==> src/rtl/johnson_pkg.sv <==
// Shared types and constants for Johnson counter consumers.
package johnson_pkg;

    // Default number of Johnson stages; the ring has twice this many codes.
    localparam int JC_WIDTH  = 4;
    localparam int PHASES    = 2 * JC_WIDTH;
    localparam int IDX_W     = $clog2(PHASES);

    // Advance counter width; large enough for lock thresholds up to 15.
    localparam int ADV_CNT_W = 4;

    typedef enum logic [1:0] {
        UNLOCKED = 2'd0,
        TRACKING = 2'd1,
        LOCKED   = 2'd2
    } state_e;

    typedef enum logic [1:0] {
        HOLD = 2'd0,
        ADV  = 2'd1,
        JUMP = 2'd2,
        BAD  = 2'd3
    } trans_e;

    // Number of legal codes on a Johnson ring of the given stage count.
    function automatic int phase_count(input int width);
        return 2 * width;
    endfunction

endpackage

==> src/rtl/johnson_code_decode.sv <==
// Combinational Johnson code decoder: code -> legal flag and phase index.
// Phase k < WIDTH has the k top bits set; phase k >= WIDTH has the low
// 2*WIDTH-k bits set. Any other pattern is illegal.
module johnson_code_decode
    import johnson_pkg::*;
#(
    parameter int WIDTH = JC_WIDTH,
    parameter int IDX_W = $clog2(2 * WIDTH)
) (
    input  logic [WIDTH-1:0] jc_in,
    output logic             legal,
    output logic [IDX_W-1:0] idx
);

    localparam int NPH = 2 * WIDTH;

    logic [WIDTH-1:0] pat;

    // Compare the input against every legal ring pattern.
    always_comb begin
        legal = 1'b0;
        idx   = '0;
        pat   = '0;
        for (int k = 0; k < NPH; k++) begin
            if (k < WIDTH) begin
                pat = ~({WIDTH{1'b1}} >> k);
            end else begin
                pat = {WIDTH{1'b1}} >> (k - WIDTH);
            end
            if (!legal && (jc_in == pat)) begin
                legal = 1'b1;
                idx   = IDX_W'(k);
            end
        end
    end

endmodule

==> src/rtl/johnson_sequence_monitor.sv <==
// Johnson sequence monitor: decodes the counter code, checks the sequence,
// locks onto a legal advancing ring, counts revolutions and flags errors.
//
// state    | meaning
// UNLOCKED | no trusted reference; first legal code starts tracking
// TRACKING | counting consecutive +1 advances toward lock
// LOCKED   | ring confirmed; jumps or bad codes raise seq_err
module johnson_sequence_monitor
    import johnson_pkg::*;
#(
    parameter int WIDTH      = JC_WIDTH,
    parameter int CNT_W      = 8,
    parameter int LOCK_COUNT = 2
) (
    input  logic                          clk,
    input  logic                          rst,
    input  logic                          en,
    input  logic [WIDTH-1:0]              jc_in,
    input  logic                          err_clr,
    output logic [2*WIDTH-1:0]            phase_onehot,
    output logic [$clog2(2*WIDTH)-1:0]    phase_idx,
    output logic                          code_valid,
    output logic                          locked,
    output logic                          seq_err,
    output logic [CNT_W-1:0]              rev_count,
    output logic                          rev_wrap
);

    localparam int NPH = phase_count(WIDTH);
    localparam int IW  = $clog2(NPH);

    localparam logic [IW-1:0]        LAST_IDX = IW'(NPH - 1);
    localparam logic [ADV_CNT_W-1:0] LOCK_TGT = ADV_CNT_W'(LOCK_COUNT);
    localparam logic [NPH-1:0]       ONE_HOT0 = NPH'(1);

    logic                 dec_legal;
    logic [IW-1:0]        dec_idx;

    state_e               state_q,   state_d;
    logic [ADV_CNT_W-1:0] adv_cnt_q, adv_cnt_d;
    logic [IW-1:0]        idx_q,     idx_d;
    logic [NPH-1:0]       onehot_q,  onehot_d;
    logic                 valid_q,   valid_d;
    logic                 locked_q,  locked_d;
    logic                 err_q,     err_d;
    logic [CNT_W-1:0]     rev_q,     rev_d;
    logic                 wrap_q,    wrap_d;

    trans_e               tcls;
    logic [IW-1:0]        adv_idx;
    logic [ADV_CNT_W-1:0] adv_inc;
    logic                 err_set;

    johnson_code_decode #(
        .WIDTH (WIDTH),
        .IDX_W (IW)
    ) u_decode (
        .jc_in (jc_in),
        .legal (dec_legal),
        .idx   (dec_idx)
    );

    // Classify the sample against the previous legal index (idx_q).
    always_comb begin
        adv_idx = (idx_q == LAST_IDX) ? '0 : idx_q + IW'(1);
        tcls    = JUMP;
        if (!dec_legal) begin
            tcls = BAD;
        end else if (dec_idx == idx_q) begin
            tcls = HOLD;
        end else if (dec_idx == adv_idx) begin
            tcls = ADV;
        end
    end

    // Next-state for the sequencing FSM, counters and output registers.
    always_comb begin
        state_d   = state_q;
        adv_cnt_d = adv_cnt_q;
        idx_d     = idx_q;
        onehot_d  = onehot_q;
        valid_d   = valid_q;
        rev_d     = rev_q;
        wrap_d    = 1'b0;
        err_set   = 1'b0;
        adv_inc   = adv_cnt_q + ADV_CNT_W'(1);

        if (en) begin
            if (tcls == BAD) begin
                onehot_d = '0;
                valid_d  = 1'b0;
            end else begin
                idx_d    = dec_idx;
                onehot_d = ONE_HOT0 << dec_idx;
                valid_d  = 1'b1;
            end

            unique case (state_q)
                UNLOCKED: begin
                    if (tcls != BAD) begin
                        state_d   = TRACKING;
                        adv_cnt_d = '0;
                    end
                end
                TRACKING: begin
                    case (tcls)
                        ADV: begin
                            adv_cnt_d = adv_inc;
                            if (adv_inc == LOCK_TGT) begin
                                state_d = LOCKED;
                            end
                        end
                        JUMP:    adv_cnt_d = '0;
                        BAD:     state_d   = UNLOCKED;
                        default: ;
                    endcase
                end
                LOCKED: begin
                    case (tcls)
                        ADV: begin
                            // Only the 7->0 style step completes a revolution.
                            if (idx_q == LAST_IDX) begin
                                rev_d  = rev_q + CNT_W'(1);
                                wrap_d = &rev_q;
                            end
                        end
                        JUMP, BAD: begin
                            state_d = UNLOCKED;
                            err_set = 1'b1;
                        end
                        default: ;
                    endcase
                end
                default: state_d = UNLOCKED;
            endcase
        end

        // A new error beats a simultaneous clear; clear works regardless of en.
        err_d    = err_set | (err_q & ~err_clr);
        locked_d = (state_d == LOCKED);
    end

    // State and registered outputs, asynchronously reset.
    always_ff @(posedge clk or posedge rst) begin
        if (rst) begin
            state_q   <= UNLOCKED;
            adv_cnt_q <= '0;
            idx_q     <= '0;
            onehot_q  <= '0;
            valid_q   <= 1'b0;
            locked_q  <= 1'b0;
            err_q     <= 1'b0;
            rev_q     <= '0;
            wrap_q    <= 1'b0;
        end else begin
            state_q   <= state_d;
            adv_cnt_q <= adv_cnt_d;
            idx_q     <= idx_d;
            onehot_q  <= onehot_d;
            valid_q   <= valid_d;
            locked_q  <= locked_d;
            err_q     <= err_d;
            rev_q     <= rev_d;
            wrap_q    <= wrap_d;
        end
    end

    assign phase_onehot = onehot_q;
    assign phase_idx    = idx_q;
    assign code_valid   = valid_q;
    assign locked       = locked_q;
    assign seq_err      = err_q;
    assign rev_count    = rev_q;
    assign rev_wrap     = wrap_q;

endmodule
==> config.mk <==
export PLATFORM = ihp-sg13g2
export DESIGN_NAME = johnson_sequence_monitor
export DESIGN_NICKNAME = d
export VERILOG_FILES = /design/src/rtl/johnson_pkg.sv /design/src/rtl/johnson_code_decode.sv /design/src/rtl/johnson_sequence_monitor.sv
export SDC_FILE = /design/constraint.sdc
export NUM_CORES = 1
export LEC_CHECK = 0
export BUFFER_PORTS_ARGS = -buffer_cell sg13g2_buf_2
export CORE_MARGIN = 18
export CORE_UTILIZATION = 59
export CTS_CLUSTER_DIAMETER = 80
export DETAILED_ROUTE_END_ITERATION = 10
export MAX_ROUTING_LAYER = Metal4
export PLACE_DENSITY = 0.95
export SYNTH_ARGS = -nofsm -noshare
export SYNTH_HDL_FRONTEND = slang
export SYNTH_HIERARCHICAL = 1
export SYNTH_SLANG_ARGS = --single-unit
==> constraint.sdc <==
create_clock -name clk -period 4.1 [get_ports clk]
set_input_delay 0.41 -clock clk [delete_from_list [all_inputs] [get_ports clk]]
set_output_delay 0.41 -clock clk [all_outputs]
set_load 0.05 [all_outputs]
==> ihp-sg13g2_excerpts/config.mk <==
# From ihp-sg13g2/config.mk (excerpt)
# The design's config.mk overrides what is set with ?=.
export DONT_USE_CELLS += \
sg13g2_lgcp_1 \
sg13g2_sighold \
sg13g2_slgcp_1 \
sg13g2_dfrbp_2
export IO_PLACER_V ?= Metal2
export IO_PLACER_H ?= Metal3
export CORE_MARGIN ?= 17.5
export PLACE_DENSITY ?= 0.65
export MIN_ROUTING_LAYER    ?= Metal2
export MAX_ROUTING_LAYER    ?= Metal5
==> ihp-sg13g2_excerpts/tech.lef <==
# From ihp-sg13g2/lef/sg13g2_tech.lef (excerpt)
LAYER Metal1
  TYPE ROUTING ;
  DIRECTION HORIZONTAL ;
  PITCH 0.42 ;
  WIDTH 0.16 ;
END Metal1
LAYER Metal2
  TYPE ROUTING ;
  DIRECTION VERTICAL ;
  PITCH 0.48 ;
  WIDTH 0.20 ;
END Metal2
LAYER Metal3
  TYPE ROUTING ;
  DIRECTION HORIZONTAL ;
  PITCH 0.42 ;
  WIDTH 0.20 ;
END Metal3
LAYER Metal4
  TYPE ROUTING ;
  DIRECTION VERTICAL ;
  PITCH 0.48 ;
  WIDTH 0.20 ;
END Metal4
LAYER Metal5
  TYPE ROUTING ;
  DIRECTION HORIZONTAL ;
  PITCH 0.42 ;
  WIDTH 0.20 ;
END Metal5
# From ihp-sg13g2/lef/sg13g2_stdcell.lef (excerpt)
SITE CoreSite
  CLASS CORE ;
  SIZE 0.48 BY 3.78 ;
END CoreSite
==> ihp-sg13g2_excerpts/setRC.tcl <==
# From ihp-sg13g2/setRC.tcl (excerpt)
# kohm/um and pF/um, for estimates until the routed wires are extracted.
set_layer_rc -layer Metal2 -resistance 2.53519E-03 -capacitance 1.69121E-04
set_layer_rc -layer Metal3 -resistance 1.54329E-03 -capacitance 1.82832E-04
set_layer_rc -layer Metal4 -resistance 6.31424E-04 -capacitance 1.66454E-04
set_layer_rc -layer Metal5 -resistance 6.84051E-04 -capacitance 8.57431E-05
set_wire_rc -signal -resistance 2.07259E-03 -capacitance 1.73072E-04
set_wire_rc -clock -resistance 2.48603E-03 -capacitance 1.44812E-04
==> ihp-sg13g2_excerpts/cells.lib <==
/* An excerpt, not the whole library; the values are those that the flow read. It holds, for a
   selection of cell families, the type with the most instances after synthesis of run 1. Some cells
   of the worst setup path after layout of run 1 are included. Some of that path's arcs have their
   delay table, in full. Of an arc's conditions, only those that set its delay on the path are kept.
   The other tables are samples, cut to their first index points. Other cells, attributes and tables
   are omitted. */
/* ihp-sg13g2/lib/sg13g2_stdcell_typ_1p20V_25C.lib */
library (sg13g2_stdcell_typ_1p20V_25C) {
  delay_model : table_lookup;
  capacitive_load_unit (1,pf);
  leakage_power_unit : "1pW";
  time_unit : "1ns";
  voltage_unit : "1V";
  nom_temperature : 25;
  nom_voltage : 1.2;
  operating_conditions (sg13g2_stdcell_typ_1p20V_25C) {
    process : 1;
    temperature : 25;
    voltage : 1.2;
  }
  lu_table_template (TIMING_DELAY_7x7ds1) {
    variable_1 : input_net_transition;
    variable_2 : total_output_net_capacitance;
  }
  power_lut_template (passive_POWER_7x1ds1) {
    variable_1 : input_transition_time;
  }
  cell (sg13g2_a21o_1) {
    area : 12.7008;
    pin (X) {
      direction : "output";
      function : "((A1*A2)+B1)";
      timing () {
        related_pin : "A2";
        timing_sense : positive_unate;
        timing_type : combinational;
        when : "!B1";
        cell_rise (TIMING_DELAY_7x7ds1) {
          index_1 ("0.0186, 0.0966, 0.174, 0.3294, 0.6408, 1.263, 2.5074");
          index_2 ("0.001, 0.0234, 0.039, 0.0648, 0.108, 0.18, 0.3");
          values ( \
            "0.0846909, 0.155278, 0.199183, 0.271057, 0.390935, 0.59023, 0.922085", \
            "0.117911, 0.188922, 0.232824, 0.304773, 0.424575, 0.62442, 0.95584", \
            "0.142171, 0.214277, 0.258252, 0.330322, 0.450171, 0.649512, 0.981379", \
            "0.17877, 0.252846, 0.296815, 0.3688, 0.488619, 0.687889, 1.01985", \
            "0.232075, 0.311295, 0.355585, 0.427341, 0.546953, 0.74658, 1.07855", \
            "0.304253, 0.394796, 0.439326, 0.510855, 0.629981, 0.829792, 1.16153", \
            "0.400099, 0.509819, 0.556676, 0.629451, 0.749362, 0.949057, 1.28164" \
          );
        }
      }
    }
    pin (A1) {
      direction : "input";
      capacitance : 0.00271758;
    }
    pin (A2) {
      direction : "input";
      capacitance : 0.00280734;
    }
    pin (B1) {
      direction : "input";
      capacitance : 0.00263163;
    }
  }
  cell (sg13g2_dfrbpq_1) {
    area : 48.9888;
    cell_leakage_power : 510.516;
    pin (Q) {
      direction : "output";
      function : "IQ";
    }
    pin (CLK) {
      direction : "input";
      capacitance : 0.00276968;
      internal_power () {
        rise_power (passive_POWER_7x1ds1) {
          index_1 ("0.0186, 0.0966, 0.174");
          values ( \
            "0.0110468, 0.0106605, 0.0106869" \
          );
        }
      }
    }
    pin (D) {
      direction : "input";
      capacitance : 0.00141962;
    }
    pin (RESET_B) {
      direction : "input";
      capacitance : 0.00508666;
    }
    ff (IQ,IQN) {
      clear : "RESET_B'";
      clocked_on : "CLK";
      next_state : "D";
    }
  }
  cell (sg13g2_nand2_1) {
    area : 7.2576;
    cell_leakage_power : 81.2456;
    pin (Y) {
      direction : "output";
      function : "!(A*B)";
    }
    pin (A) {
      direction : "input";
      capacitance : 0.00288593;
    }
    pin (B) {
      direction : "input";
      capacitance : 0.00297812;
    }
  }
  cell (sg13g2_nor2b_2) {
    area : 12.7008;
    pin (Y) {
      direction : "output";
      function : "!(A+!B_N)";
      timing () {
        related_pin : "B_N";
        timing_sense : positive_unate;
        timing_type : combinational;
        cell_rise (TIMING_DELAY_7x7ds1) {
          index_1 ("0.0186, 0.0966, 0.174, 0.3294, 0.6408, 1.263, 2.5074");
          index_2 ("0.001, 0.0468, 0.078, 0.1296, 0.216, 0.36, 0.6");
          values ( \
            "0.0785573, 0.213982, 0.30378, 0.452294, 0.700361, 1.11411, 1.80351", \
            "0.116584, 0.252127, 0.34221, 0.490906, 0.739416, 1.15316, 1.84362", \
            "0.14183, 0.278166, 0.368214, 0.51686, 0.765546, 1.17908, 1.86885", \
            "0.178896, 0.316831, 0.406917, 0.555457, 0.803968, 1.21797, 1.90772", \
            "0.230183, 0.372619, 0.462722, 0.611102, 0.859727, 1.27363, 1.96328", \
            "0.299348, 0.451771, 0.541562, 0.690273, 0.938432, 1.35275, 2.04218", \
            "0.39223, 0.563752, 0.653312, 0.801278, 1.05065, 1.46385, 2.15312" \
          );
        }
      }
    }
    pin (A) {
      direction : "input";
      capacitance : 0.00567165;
    }
    pin (B_N) {
      direction : "input";
      capacitance : 0.00268047;
    }
  }
  cell (sg13g2_o21ai_1) {
    area : 9.072;
    cell_leakage_power : 126.64;
    pin (Y) {
      direction : "output";
      function : "!((A1+A2)*B1)";
    }
    pin (A1) {
      direction : "input";
      capacitance : 0.00337155;
    }
    pin (A2) {
      direction : "input";
      capacitance : 0.0033406;
    }
    pin (B1) {
      direction : "input";
      capacitance : 0.00320963;
    }
  }
}
### After elaboration in Yosys (flattened, before gate mapping)

Index checks and enable logic that the tools add are counted.
W data, S select, Z words.

| operators by class | value |
|---|---|
| reductions and logical operators | 22 |
| add/sub/neg operators | 3 |
| bitwise operators | 4 |
| multiplexer cells | 37 |
| equality and inequality tests | 20 |
| shift operators | 1 |

Operators with widths:

| operator | count |
|---|---|
| $mux W2 | 9 |
| $mux W1 | 17 |
| $eq A4 B4 Y1 const B | 4 |
| $pmux W4 S2 | 2 |
| $mux W3 | 5 |
| $add A8 B1 Y8 const B | 1 |
| $eq A2 B2 Y1 const B | 4 |
| $eq A4 B2 Y1 const B | 2 |
| $mux W8 | 1 |
| $reduce_and A4 Y1 | 2 |
| $reduce_and A8 Y1 | 1 |
| $shl A1 B3 Y8 const A | 1 |
| $logic_and A1 B1 Y1 | 7 |
| $logic_not A1 Y1 | 7 |
| $eq A3 B3 Y1 | 2 |
| $pmux W2 S3 | 1 |
| $add A4 B1 Y4 const B | 1 |
| $eq A2 B1 Y1 const B | 2 |
| $eq A4 B1 Y1 const B | 1 |
| $eq A4 B3 Y1 const B | 1 |
| $logic_not A4 Y1 | 1 |
| $mux W4 | 1 |
| $ne A2 B2 Y1 const B | 2 |
| $pmux W2 S2 | 1 |
| other kinds (10) | 11 |

| storage, ports and cells | value |
|---|---|
| flip-flop bits (word level) | 29 |
| input port bits | 8 |
| output and inout port bits | 23 |

### Longest topological paths before layout

Gate-level depths: netlist of run 1.

| depth | value |
|---|---|
| depth in word-level cells | 33 |
| depth in mapped cells | 8 |
| mapped depth without buffers | 8 |

### By module

Netlist of run 1, hierarchy kept.

By module, submodules not included:

| module | area each (um2) | sequential area each (um2) | times used | cells an instance |
|---|---|---|---|---|
| johnson_sequence_monitor | 2,629.0 | 1,420.7 | 1 | 149 |
| johnson_code_decode | 119.8 | 0.0 | 1 | 12 |

### Worst setup path after synthesis of run 1

OpenSTA, ideal clock, no wires.

| timing | value |
|---|---|
| path kind | input port to flip-flop |
| start point | in jc_in[1] |
| end point | reg wrap_q (netlist: rev_wrap) |
| stages on the path | 8 |
| path buffers | 0 |
| setup time | 0.122 ns |
| slack | 2.375 ns |
| data arrival time | 1.603 ns |
| data required time | 3.978 ns |
| cells stage by stage | or2_1 > a21oi_2 > a21o_1 > nor2b_2 > nand3_1 > or4_1 > nor4_2 > and4_1 |

| between the ends | value |
|---|---|
| elaborated cells on any way between the ends | 46 |
| those cells by class | eq/ne: 10; mux: 21; reduce/logical: 15 |

RTL lines:

| item | RTL line | RTL |
|---|---|---|
| from (decl) | johnson_sequence_monitor.sv:18 | `input logic [WIDTH-1:0] jc_in,` |
| $logic_not A4 Y1 | johnson_code_decode.sv:30 | `if (!legal && (jc_in == pat)) begin` |
| $mux W1 | johnson_code_decode.sv:30 |  |
| $logic_not A1 Y1 | johnson_code_decode.sv:30 |  |
| $logic_and A1 B1 Y1 | johnson_code_decode.sv:30 |  |
| $mux W1 | johnson_code_decode.sv:30 |  |
| $logic_not A1 Y1 | johnson_code_decode.sv:30 |  |
| $logic_and A1 B1 Y1 | johnson_code_decode.sv:30 |  |
| $mux W1 | johnson_code_decode.sv:30 |  |
| [14 not listed] | -- |  |
| $mux W1 (*) | johnson_code_decode.sv:30 |  |
| net dec_legal | johnson_sequence_monitor.sv:36 | `logic dec_legal;` |
| $mux W2 (*) | johnson_sequence_monitor.sv:67 | `if (!dec_legal) begin` |
| $eq A2 B1 Y1 (*) | johnson_sequence_monitor.sv:119 | `case (tcls)` |
| $mux W1 (*) | johnson_sequence_monitor.sv:119 |  |
| $mux W1 (*) | johnson_sequence_monitor.sv:98 | `unique case (state_q)` |
| $mux W1 (*) | johnson_sequence_monitor.sv:88 | `if (en) begin` |
| net wrap_d | johnson_sequence_monitor.sv:47 | `logic wrap_q, wrap_d;` |
| to (signal assigned) | johnson_sequence_monitor.sv:164 | `wrap_q <= wrap_d;` |
| to (decl) | johnson_sequence_monitor.sv:47 |  |

The timed path passes the listed nets; every way through them passes the cells marked *.
A chain may end at the register's enable or synchronous reset.

### Final worst setup path of run 1

| timing | value |
|---|---|
| start point | in jc_in[2] |
| end point | reg wrap_q (netlist: rev_wrap) |

Same word-level chain as after synthesis.

### Use of the excerpt's cells after synthesis of run 1

Cells by type:

| cell type | count | area (um2) |
|---|---|---|
| dfrbpq_1 | 29 | 1,420.7 |
| o21ai_1 | 17 | 154.2 |
| nand2_1 | 17 | 123.4 |
| a21o_1 | 5 | 63.5 |
| nor2b_2 | 1 | 12.7 |
| other types (26) | 92 | 974.3 |
| total | 161 | 2,748.8 |

### Worst setup path after layout of run 1, arc by arc

With extracted wires. A load is pins plus wire; the timer also models wire resistance, so a delay can differ from the table's value at that load.

| start of the path | value |
|---|---|
| path kind | input port to flip-flop |
| arrival at the input port | 0.4100 ns |

Arc by arc:

| cell type | pins | transitions | wire delay to the input (ns) | slew at the input (ns) | fanout | load (pF) | cell delay (ns) |
|---|---|---|---|---|---|---|---|
| buf_2 | A -> X | rise -> rise | 0.0001 | 0.0002 | 5 | 0.0264 | 0.0858 |
| nand2_2 | B -> Y | rise -> fall | 0.0005 | 0.0627 | 2 | 0.0126 | 0.0740 |
| o21ai_1 | B1 -> Y | fall -> rise | 0.0002 | 0.0512 | 2 | 0.0104 | 0.0720 |
| a21o_1 | A2 -> X | rise -> rise | 0.0000 | 0.1350 | 7 | 0.0301 | 0.2201 |
| nor2b_2 | B_N -> Y | rise -> rise | 0.0006 | 0.1309 | 3 | 0.0133 | 0.1643 |
| nand3_1 | C -> Y | rise -> fall | 0.0001 | 0.0806 | 6 | 0.0307 | 0.2606 |
| or4_1 | A -> X | fall -> fall | 0.0005 | 0.2752 | 1 | 0.0071 | 0.2740 |
| nor4_2 | C -> Y | fall -> rise | 0.0001 | 0.0549 | 2 | 0.0128 | 0.1735 |
| and4_1 | C -> X | rise -> rise | 0.0002 | 0.1713 | 1 | 0.0030 | 0.1924 |

| end of the path | value |
|---|---|
| data arrival time | 1.9289 ns |
| data required time | 4.2042 ns |
| slack | 2.2754 ns |

==> results of run 1 <==
-- path summary, 6_finish.rpt --
path,start,to,slack [ns]
worst min register to register,code_valid,code_valid,0.30
worst max-delay path,jc_in[2],rev_wrap,2.28
worst max register to register,phase_idx[0],rev_count[7],2.68
worst min-delay path,code_valid,code_valid,0.30
min in group asynchronous,rst,phase_onehot[3],0.47
max in group asynchronous,rst,locked,2.93
-- tightest hold or removal path, stage by stage (launching register included) --
cell	delay, ns
dfrbpq_1	0.18
inv_1	0.04
o21ai_1	0.05
-- power groups by stage --
stage               Clock (uW)  Sequential (uW)  Combinational [uW]
floorplan                    0              441                57.3
global placement             0              429                88.6
detailed placement           0              430                93.7
CTS                        114              424                94.9
global route               127              426                 103
finish                     110              425                94.7
-- final cells by class --
cell class                      instances  area share
Sequential cell                        29      0.4539
Clock inverter                          3    0.005217
Clock buffer                            9     0.02609
Timing Repair Buffer                   37      0.1032
Inverter                               12     0.02087
Multi-Input combinational cell        117      0.3907
-- registers in the layout, indices dropped and copies added, names as in the netlist --
signal	count
phase_onehot	8
rev_count	8
adv_cnt_q	4
phase_idx	3
state_q	2
code_valid	1
locked	1
rev_wrap	1
seq_err	1
-- cells by family after synthesis --
family	after synthesis	synth area share
buf+inv	15	0.03828
simple gates	71	0.2416
xor+xnor	12	0.06337
compound gates	29	0.1069
flops	29	0.5168
mux	5	0.03300
-- layout by cell type, fill, tap and decap left out, drive strengths merged, types with 6 or more instances in the layout --
master,n
buf,46
dfrbpq,29
inv,15
nand2,18
nand2b,9
nand3,6
nand4,6
nor2,7
nor2b,6
o21ai,17
xnor2,9
-- layer usage --
layer / vias to the layer above / global-route usage
Metal1: 665 / -
Metal2: 583 / 0.2024
Metal3: 44 / 0.1003
Metal4: 0 / 0
Metal5: - / -
-- per-stage QoR --
step / hold WS (ns) / worst slack [ns]
after global placement: 0.2815 / 2.211
after CTS: 0.2982 / 2.312
final: 0.2958 / 2.275
after floorplan: 0.2897 / 2.375
after detailed placement: 0.2827 / 2.077
after global routing: 0.3172 / 2.198
==> metrics.md, run 1 <==
| Metric | Value |
|---|---|
| Initial antenna violation count | `0` |
| TritonCTS buffer count | `9` |
| VDD IR max | `around 0.0016 V` |
| DR vias/cell | `6.242` |
| Post-Syn Area | `about 2700 um2` |
| Post-route DRC | `0` |
| Sequential fraction of the synthesis area | `0.5168` |
| Final #Nets | `214` |
| Placed insts | `195` |
| Placer Congestion | `0.5920` |
| GR Overflow Total | `0` |
| Final Total Pwr | `629.2 uW` |
| Final instance area | `3130 um2` |
| Number of DRC markers in iteration 0 | `111` |
| CTS tree | `built` |
| Pwr dens | `201.0 nW/um2` |
| Root Buffer | `buf_2` |
| Status | `finished clean` |
| CP cell instances | `buf_2, nand2_2, o21ai_1, a21o_1, nor2b_2, nand3_1, or4_1, nor4_2, and4_1` |
| PostCTS Resize Cnt | `0` |
| Initial core utilization | `0.6320` |
| Worst skew pair latency | `approximately 0.23 ns` |
| CP top delay family | `simple AND/OR/NAND/NOR gates` |
| Sequential power share | `0.675` |
| Die H | `around 100 um` |
| Hold Path Depth | `2` |
| CTS H-Tree Depth | `3` |
| Fillers | `approximately 220` |
| Synth Instances | `~160` |
| TritonCTS Sinks | `29` |
| Max Used Layer | `Metal4` |
| Rows | `17` |
| DRT Pass-1 Iters | `4` |
| Routed wire length | `5.159 mm` |
| Seq. cell area | `1421 um2` |
| Number of max-fanout violations in the final report | `0` |
| Number of diodes | `0` |
| Setup TNS | `0 ns` |
| Clock group share of total power | `0.174` |
| Period minus WS final | `1.825 ns` |
| R2r worst-path depth | `5` |
| Leakage Power | `0.08823 uW` |
| Die Wd | `104.3 um` |
| Post-synth top area cell | `dfrbpq_1` |
| Total die area | `10870 um2` |
| CTS Buffer Depth | `2` |
| Flops & latches, synth | `29` |
| Pins Over Slew Limit | `0` |
| Multi-input logic area | `around 1200 um2` |
| Metal2 wire length | `2.740 mm` |
| Fin Clk Skew | `0.008903 ns` |
| Vias in the first global route | `1268` |
| Slowest CP cell | `or4_1` |
| Relative slew slack | `0.8427` |
| Clock Pin Slew Worst Setup and Hold Paths | `0.05 ns` |
| IO Count | `31` |
| Slew @ Worst Pin | `0.3945 ns` |
| RSZ-0062 raised after global routing | `false` |
| Yosys cell types | `31` |
| Largest net degree at the start of global routing | `9` |
| Net switching power | `between 100 and 150 uW` |
| Core area | `approximately 4300 um2` |
| P_int | `~490 uW` |
| Setup Fix Bufs, Post-CTS | `0` |
| Max Clk Rate | `548.1 MHz` |
| Final hold violation count | `0` |
| Worst path max stage delay | `0.27 ns` |
| Top_reg_cell synth | `dfrbpq_1` |
| CP Max Fanout | `7` |
| Final setup vio count | `0` |
| Critical path required time | `4.20 ns` |
| Final HPWL DP | `4.040 mm` |
| Combinational Power Share | `0.151` |
| Max Cap Viol | `0` |
| Crit path DAT | `1.93 ns` |
| Non-Filler Instances | `207` |
| Final worst-path cycle share | `0.4450` |
| Share of layout cells above drive strength 1 | `0.2126` |
| Post-DRT Antenna Nets | `0` |
| Synthesis-to-finish area growth | `13.86%` |
| CP Capture Type | `flop` |
| Number of hold buffers added after cts | `0` |
| Detailed-route wire length per cell | `24.92 um` |
| Post-synth top cells | `dfrbpq_1 (29), nand2_1 (17), o21ai_1 (17)` |
| Tap Count | `0` |
| Metal4 WL post-DR | `between 200 and 300 um` |
| Total track usage | `0.1008` |
| WP depth | `9` |
| Top-count cell post-synth | `dfrbpq_1` |
| Placed Area | `3032 um2` |
| Ranking of synthesized cells by area | `dfrbpq_1 (52%), o21ai_1 (5.6%), xnor2_1 (4.8%)` |
| Number of port buffers | `30` |
| YS warnings | `4` |
| Synth top area share | `0.5168` |
| CP Launch Type | `primary input` |
| Metal3 WL post-DR | `2.135 mm` |
| Worst Path Class, Setup | `primary input to flop` |
| First-pass GRT wire length | `8.438 mm` |
| Synthesized Nets | `169` |
| DR vias | `1292` |
| Synthesized area per cell | `approximately 17 um2` |
| Final core utilization | `0.7197` |
| Switching Fraction | `0.2186` |
| Worst Hold Class | `flop to flop` |
| Critical path buffers and inverters | `1` |
Power figures use the tool's default switching activity.
==> run 2, diff against run 1 <==
- CORE_UTILIZATION: 59 -> 55
- PLACE_DENSITY: 0.95 -> 0.92
- clock period: 4.1 -> 1.7 ns (I/O delays scaled with it)
==> run 2 against run 1 <==
  * Clock skew is 0.0043 ns lower
  * Clock-buffer cell count stayed put
  * Sequential power is 140% higher
  * Largest power group unchanged
==> metrics.md, run 2 (same netlist as run 1, synthesis figures left out) <==
| Metric | Value |
|---|---|
| Post-route DRC | `0 (unchanged)` |
| Max Cap Viol | `0 (unchanged)` |
| DR vias/cell | `6.213 (-0.45%)` |
| Worst Hold Class | `primary input to flop` |
| Leakage Power | `0.1162 uW (+32%)` |
| Number of DRC markers in iteration 0 | `86 (-23%)` |
| Slowest CP cell | `nor4_2` |
| Pwr dens | `503.9 nW/um2 (+150%)` |
| CTS tree | `built` |
| Largest net degree at the start of global routing | `9 (unchanged)` |
| Synthesis-to-finish area growth | `16.70%` |
| Number of max-fanout violations in the final report | `0 (unchanged)` |
| RSZ-0062 raised after global routing | `false` |
| Initial core utilization | `0.5765 (-0.05556)` |
| Placed insts | `199 (+2.1%)` |
| Worst path max stage delay | `0.23 ns (-0.04 ns)` |
| Final instance area | `3208 um2 (+2.5%)` |
| CTS H-Tree Depth | `3 (unchanged)` |
| Placer Congestion | `0.6604 (+12%)` |
| Final setup vio count | `0 (unchanged)` |
| First-pass GRT wire length | `8.366 mm (-0.85%)` |
| TritonCTS Sinks | `29 (unchanged)` |
| Worst Path Class, Setup | `primary input to flop` |
| Total die area | `11380 um2 (+4.7%)` |
| Fin Clk Skew | `0.004651 ns (-0.004253 ns)` |
| Non-Filler Instances | `211 (+1.9%)` |
| DR vias | `1311 (+1.5%)` |
| Initial antenna violation count | `0 (unchanged)` |
| CP Capture Type | `flop` |
| Core area | `4768 um2 (+9.6%)` |
| Detailed-route wire length per cell | `24.34 um (-2.3%)` |
| GR Overflow Total | `0 (unchanged)` |
| Final worst-path cycle share | `0.8789` |
| Final #Nets | `218 (+1.9%)` |
| CP Launch Type | `primary input` |
| Critical path required time | `1.79 ns (-2.41 ns)` |
| Final core utilization | `0.6728 (-0.04690)` |
| Slew @ Worst Pin | `0.2906 ns (-0.1039 ns)` |
| Root Buffer | `buf_4` |
| Clock Pin Slew Worst Setup and Hold Paths | `0.04 ns (about the same)` |
| Fin Hold WS | `0.1642 ns (-0.1315 ns)` |
| Final hold violation count | `0 (unchanged)` |
| Share of layout cells above drive strength 1 | `0.2085 (-0.004030)` |
| CP cell instances | `buf_2, nand2_1, a21oi_2, a21o_1, nor2b_2, nand3_1, buf_1, nor4_2, nand3_1, xnor2_1` |
| Die Wd | `106.7 um (+2.3%)` |
| Setup Fix Bufs, Post-CTS | `0 (unchanged)` |
| CP Max Fanout | `5 (-2)` |
| Status | `finished clean` |
| VDD IR max | `0.004709 V (+200%)` |
| Final HPWL DP | `3.995 mm (-1.1%)` |
| TritonCTS buffer count | `9 (unchanged)` |
| Number of port buffers | `30 (unchanged)` |
| Crit path DAT | `1.58 ns (-0.35 ns)` |
| Routed wire length | `5.136 mm (-0.45%)` |
| Post-DRT Antenna Nets | `0 (unchanged)` |
| IO Count | `31 (unchanged)` |
| Relative slew slack | `0.8841 (+0.04143)` |
| Max Clk Rate | `669.3 MHz` |
| Number of hold buffers added after cts | `0 (unchanged)` |
| Commonest non-fill, non-tap cell in the layout | `buf_2` |
| Most used cell, CP | `nand3_1` |
| CTS Buffer Depth | `2 (unchanged)` |
| Placed Area | `3061 um2 (+0.96%)` |
| Total track usage | `0.09726 (-0.003567)` |
| Vias in the first global route | `1276 (+0.63%)` |
| DRT Pass-1 Iters | `4 (unchanged)` |
| Worst skew pair latency | `0.21 ns (-0.02 ns)` |
| Die H | `106.7 um (+2.3%)` |
| Commonest non-fill, non-tap cells in the layout | `buf_2 (30), dfrbpq_1 (29), o21ai_1 (17), nand2_1 (17), inv_1 (15)` |
| Number of diodes | `0 (unchanged)` |
| Rows | `18 (+1)` |
| Tap Count | `0 (unchanged)` |
| Setup TNS | `0 ns (unchanged)` |
| PostCTS Resize Cnt | `0 (unchanged)` |
| Period minus WS final | `1.494 ns` |
| Pins Over Slew Limit | `0 (unchanged)` |
-- run 2: worst paths after layout --
| kind | from | endpoint | slack, ns | depth (start not counted) |
|---|---|---|---|---|
| min in group asynchronous | rst | code_valid | 0.27 | 2 |
| max reg2reg | phase_idx[0] | rev_count[5] | 0.31 | 5 |
| min | err_clr | seq_err | 0.16 | 3 |
| max in group asynchronous | rst | rev_count[5] | 1.14 | 3 |
| max | jc_in[2] | rev_count[5] | 0.21 | 10 |
| min reg2reg | phase_onehot[1] | phase_onehot[1] | 0.30 | 2 |
-- run 2: cell type report --
cell class,count,area [um2]
Clock buffer,9,130.6
Clock inverter,3,16.33
Fill cell,227,1560
Inverter,12,65.32
Multi-Input combinational cell,117,1223
Sequential cell,29,1421
Timing Repair Buffer,41,352.0
-- run 2: metrics by stage --
step                worst slack, ns  power (uW)
finish                       0.2058        1616
global placement             0.1740        1251
CTS                          0.2747        1627
global route                 0.1265        1688
floorplan                    0.2153        1202
detailed placement          0.05833        1265
-- run 2: worst max-delay path, delay by kind of cell --
family                    cells  cell delay, ns
AOI/OAI and AO/OA             2            0.19
xor gates and xnor gates      1            0.13
buffers and inverters         2            0.23
and+or+nand+nor               5            0.86
-- run 2: per-layer routing --
metal	vias up	wire [um]	GRT usage
Metal5	-	0	-
Metal4	0	219	0.001734
Metal3	45	2108	0.09816
Metal2	592	2808	0.1916
Metal1	674	-	-
-- run 2: power by group --
group	internal, uW	switching [uW]
Sequential	991	38.7
Combinational	91.7	138
Clock	198	159
Total	1280	336
==> run 3, diff against run 2 <==
- ABC_AREA: unset -> 1
- CORE_UTILIZATION: 55 -> 56
==> run 3 against run 2 <==
  * Cell count is 17% higher
  * Die area is 2.0% higher
  * Sequential cell count stayed put
  * Critical path type unchanged
  * Largest power group unchanged
==> metrics.md, run 3 <==
| Metric | Value |
|---|---|
| Setup Fix Bufs, Post-CTS | `0 (unchanged)` |
| Worst path max stage delay | `0.19 ns (-0.04 ns)` |
| Leakage Power | `0.1102 uW (-5.1%)` |
| RSZ-0062 raised after global routing | `false` |
| Die Wd | `107.7 um (+0.97%)` |
| Max Cap Viol | `0 (unchanged)` |
| CTS Buffer Depth | `2 (unchanged)` |
| Reg-to-reg slack, setup | `0.57 ns (+0.26 ns)` |
| Status | `finished clean` |
| Number of hold buffers added after cts | `0 (unchanged)` |
| Pwr dens | `468.6 nW/um2 (-7.0%)` |
| Flops & latches, synth | `29 (unchanged)` |
| Share of layout cells above drive strength 1 | `0.2480 (+0.03944)` |
| Number of max-fanout violations in the final report | `0 (unchanged)` |
| Commonest non-fill, non-tap cells in the layout | `nand2_1 (41), buf_2 (30), inv_1 (29), dfrbpq_1 (29), o21ai_1 (16)` |
| Initial core utilization | `0.5961 (+0.01961)` |
| Top_reg_cell synth | `dfrbpq_1` |
| CP cell instances | `buf_2, nand2_2, nand2_1, a21oi_1, xnor2_1, nand2_1, nand2_1, nor2_2, nand2_2, inv_4, nand2_2, xnor2_1` |
| Post-route DRC | `0 (unchanged)` |
| TritonCTS buffer count | `9 (unchanged)` |
| Placer Congestion | `0.5974 (-9.5%)` |
| Placed Area | `3204 um2 (+4.7%)` |
| Root Buffer | `buf_4` |
| Synthesized area per cell | `14.63 um2 (-14%)` |
| Slowest CP cell | `a21oi_1` |
| Routed wire length | `4.556 mm (-11%)` |
| Detailed-route wire length per cell | `18.52 um (-24%)` |
| CP Max Fanout | `8 (+3)` |
| Final setup vio count | `0 (unchanged)` |
| Metal2 wire length | `2.585 mm (-7.9%)` |
| CTS H-Tree Depth | `3 (unchanged)` |
| CP top delay family | `simple AND/OR/NAND/NOR gates` |
| Hold Path Depth | `3 (unchanged)` |
| Number of port buffers | `30 (unchanged)` |
| RR Startpoint | `phase_idx[1]` |
| DRT Pass-1 Iters | `4 (unchanged)` |
| Yosys cell types | `21 (-32%)` |
| Final instance area | `3351 um2 (+4.5%)` |
| Tap Count | `0 (unchanged)` |
| Metal4 WL post-DR | `84 um (-62%)` |
| VDD IR max | `0.004861 V (+3.2%)` |
| TritonCTS Sinks | `29 (unchanged)` |
| Final #Nets | `253 (+16%)` |
| Initial antenna violation count | `0 (unchanged)` |
| Worst Hold Class | `primary input to flop` |
| Worst skew pair latency | `0.22 ns (about the same)` |
| Critical Path Start | `jc_in[2]` |
| Final hold violation count | `0 (unchanged)` |
| Crit path DAT | `1.29 ns (-0.29 ns)` |
| CTS tree | `built` |
| Pins Over Slew Limit | `0 (unchanged)` |
| Max Clk Rate | `840.0 MHz (+26%)` |
| Fin Hold WS | `0.1430 ns (-0.02119 ns)` |
| Rows | `18 (unchanged)` |
| Vias in the first global route | `1375 (+7.8%)` |
| Relative slew slack | `0.9093 (+0.02518)` |
| DR vias/cell | `5.362 (-14%)` |
| Slew @ Worst Pin | `0.2275 ns (-0.06312 ns)` |
| Post-synth top area cell | `dfrbpq_1` |
| Post-synth top cells | `nand2_1 (41), dfrbpq_1 (29), inv_1 (26)` |
| Total track usage | `0.08597 (-0.01129)` |
| YS warnings | `4 (unchanged)` |
| Ranking of synthesized cells by area | `dfrbpq_1 (49%), nand2_1 (10%), xnor2_1 (5.5%)` |
| Die H | `107.7 um (+0.97%)` |
| Synthesized Nets | `205 (+21%)` |
| CP Launch Type | `primary input` |
| GR Overflow Total | `0 (unchanged)` |
| Synth Instances | `197 (+22%)` |
| Synth top area share | `0.4931 (-0.02377)` |
| Sequential fraction of the synthesis area | `0.4931 (-0.02377)` |
| Post-DRT Antenna Nets | `0 (unchanged)` |
| Post-Syn Area | `2881 um2 (+4.8%)` |
| Critical path required time | `1.80 ns (about the same)` |
| WP depth | `12 (+2)` |
| Clock Pin Slew Worst Setup and Hold Paths | `0.04 ns (about the same)` |
| Synthesis-to-finish area growth | `16.31%` |
| PostCTS Resize Cnt | `0 (unchanged)` |
| Worst Path Class, Setup | `primary input to flop` |
| IO Count | `31 (unchanged)` |
| CP Capture Type | `flop` |
| Setup TNS | `0 ns (unchanged)` |
| R2r worst-path depth | `8 (+3)` |
| First-pass GRT wire length | `7.696 mm (-8.0%)` |
| Period minus WS final | `1.190 ns (-0.3037 ns)` |
| DR vias | `1319 (+0.61%)` |
| Fillers | `238 (+4.8%)` |
| Core area | `4834 um2 (+1.4%)` |
| Final worst-path cycle share | `0.7003 (-0.1787)` |
| Fin Clk Skew | `0.003295 ns (-0.001356 ns)` |
| Reg-to-reg endpoint | `rev_count[2]` |
| Critical path buffers and inverters | `2 (unchanged)` |
| Number of DRC markers in iteration 0 | `97 (+13%)` |
| Commonest non-fill, non-tap cell in the layout | `nand2_1` |
| Top-count cell post-synth | `nand2_1` |
| Largest net degree at the start of global routing | `9 (unchanged)` |
| Final HPWL DP | `3.637 mm (-9.0%)` |
| CP endpoint | `rev_count[2]` |
| Total die area | `11610 um2 (+2.0%)` |
| Number of diodes | `0 (unchanged)` |
| Metal3 WL post-DR | `1.886 mm (-11%)` |
==> run 3: power by group <==
part	switching (uW)	internal, uW	total [uW]
sequential	28.7	972	1000
combinational	144	71.3	215
clock	157	198	355
==> run 3: layout make-up <==
cell class,count,area (um2),area share
clock buffer,9,130.6,0.03898
clock inverter,3,16.33,0.004873
inverter,33,199.6,0.05956
multi-input combinational,134,1254,0.3741
sequential,29,1421,0.4239
timing repair buffer,38,330.2,0.09854
==> run 3: per-stage QoR <==
| step | total power, uW | util | std cells | setup WS [ns] |
|---|---|---|---|---|
| global route | 1633 | 0.6933 | 246 | 0.3803 |
| finish | 1570 | 0.6933 | 246 | 0.5096 |
| global placement | 1219 | 0.6629 | 234 | 0.3345 |
| floorplan | 1164 | - | 197 | 0.4463 |
| CTS | 1576 | 0.6933 | 246 | 0.5152 |
| detailed placement | 1225 | 0.6629 | 234 | 0.2907 |
==> run 3: worst min path at each step <==
stage                       to             from  slack [ns]
2_1_floorplan     adv_cnt_q[3]     adv_cnt_q[3]        0.29
3_3_place_gp      rev_count[7]     rev_count[7]        0.28
3_5_place_dp   phase_onehot[7]  phase_onehot[7]        0.28
4_1_cts                seq_err          err_clr        0.14
5_1_grt                seq_err          err_clr        0.15
6_report               seq_err          err_clr        0.14
==> run 3: cell families (layout without fill, tap and decap cells) <==
| kind of cell | after synthesis | count (layout) | share of synthesized area |
|---|---|---|---|
| AO/OA/AOI/OAI | 23 | 23 | 0.07242 |
| XOR/XNOR | 14 | 14 | 0.07053 |
| buffers and inverters | 34 | 83 | 0.07179 |
| flip-flops | 29 | 29 | 0.4931 |
| AND/OR/NAND/NOR | 97 | 97 | 0.2922 |
==> run 3: metal layers <==
metal	track usage	share of wire	vias up
Metal1	-	-	738
Metal4	0	0.018	0
Metal2	0.1656	0.57	564
Metal5	-	0	-
Metal3	0.09079	0.41	17
==> run 3: worst min-delay path: stages <==
cell      delay [ns]
buf_2           0.05
nand2b_1        0.06
o21ai_1         0.04
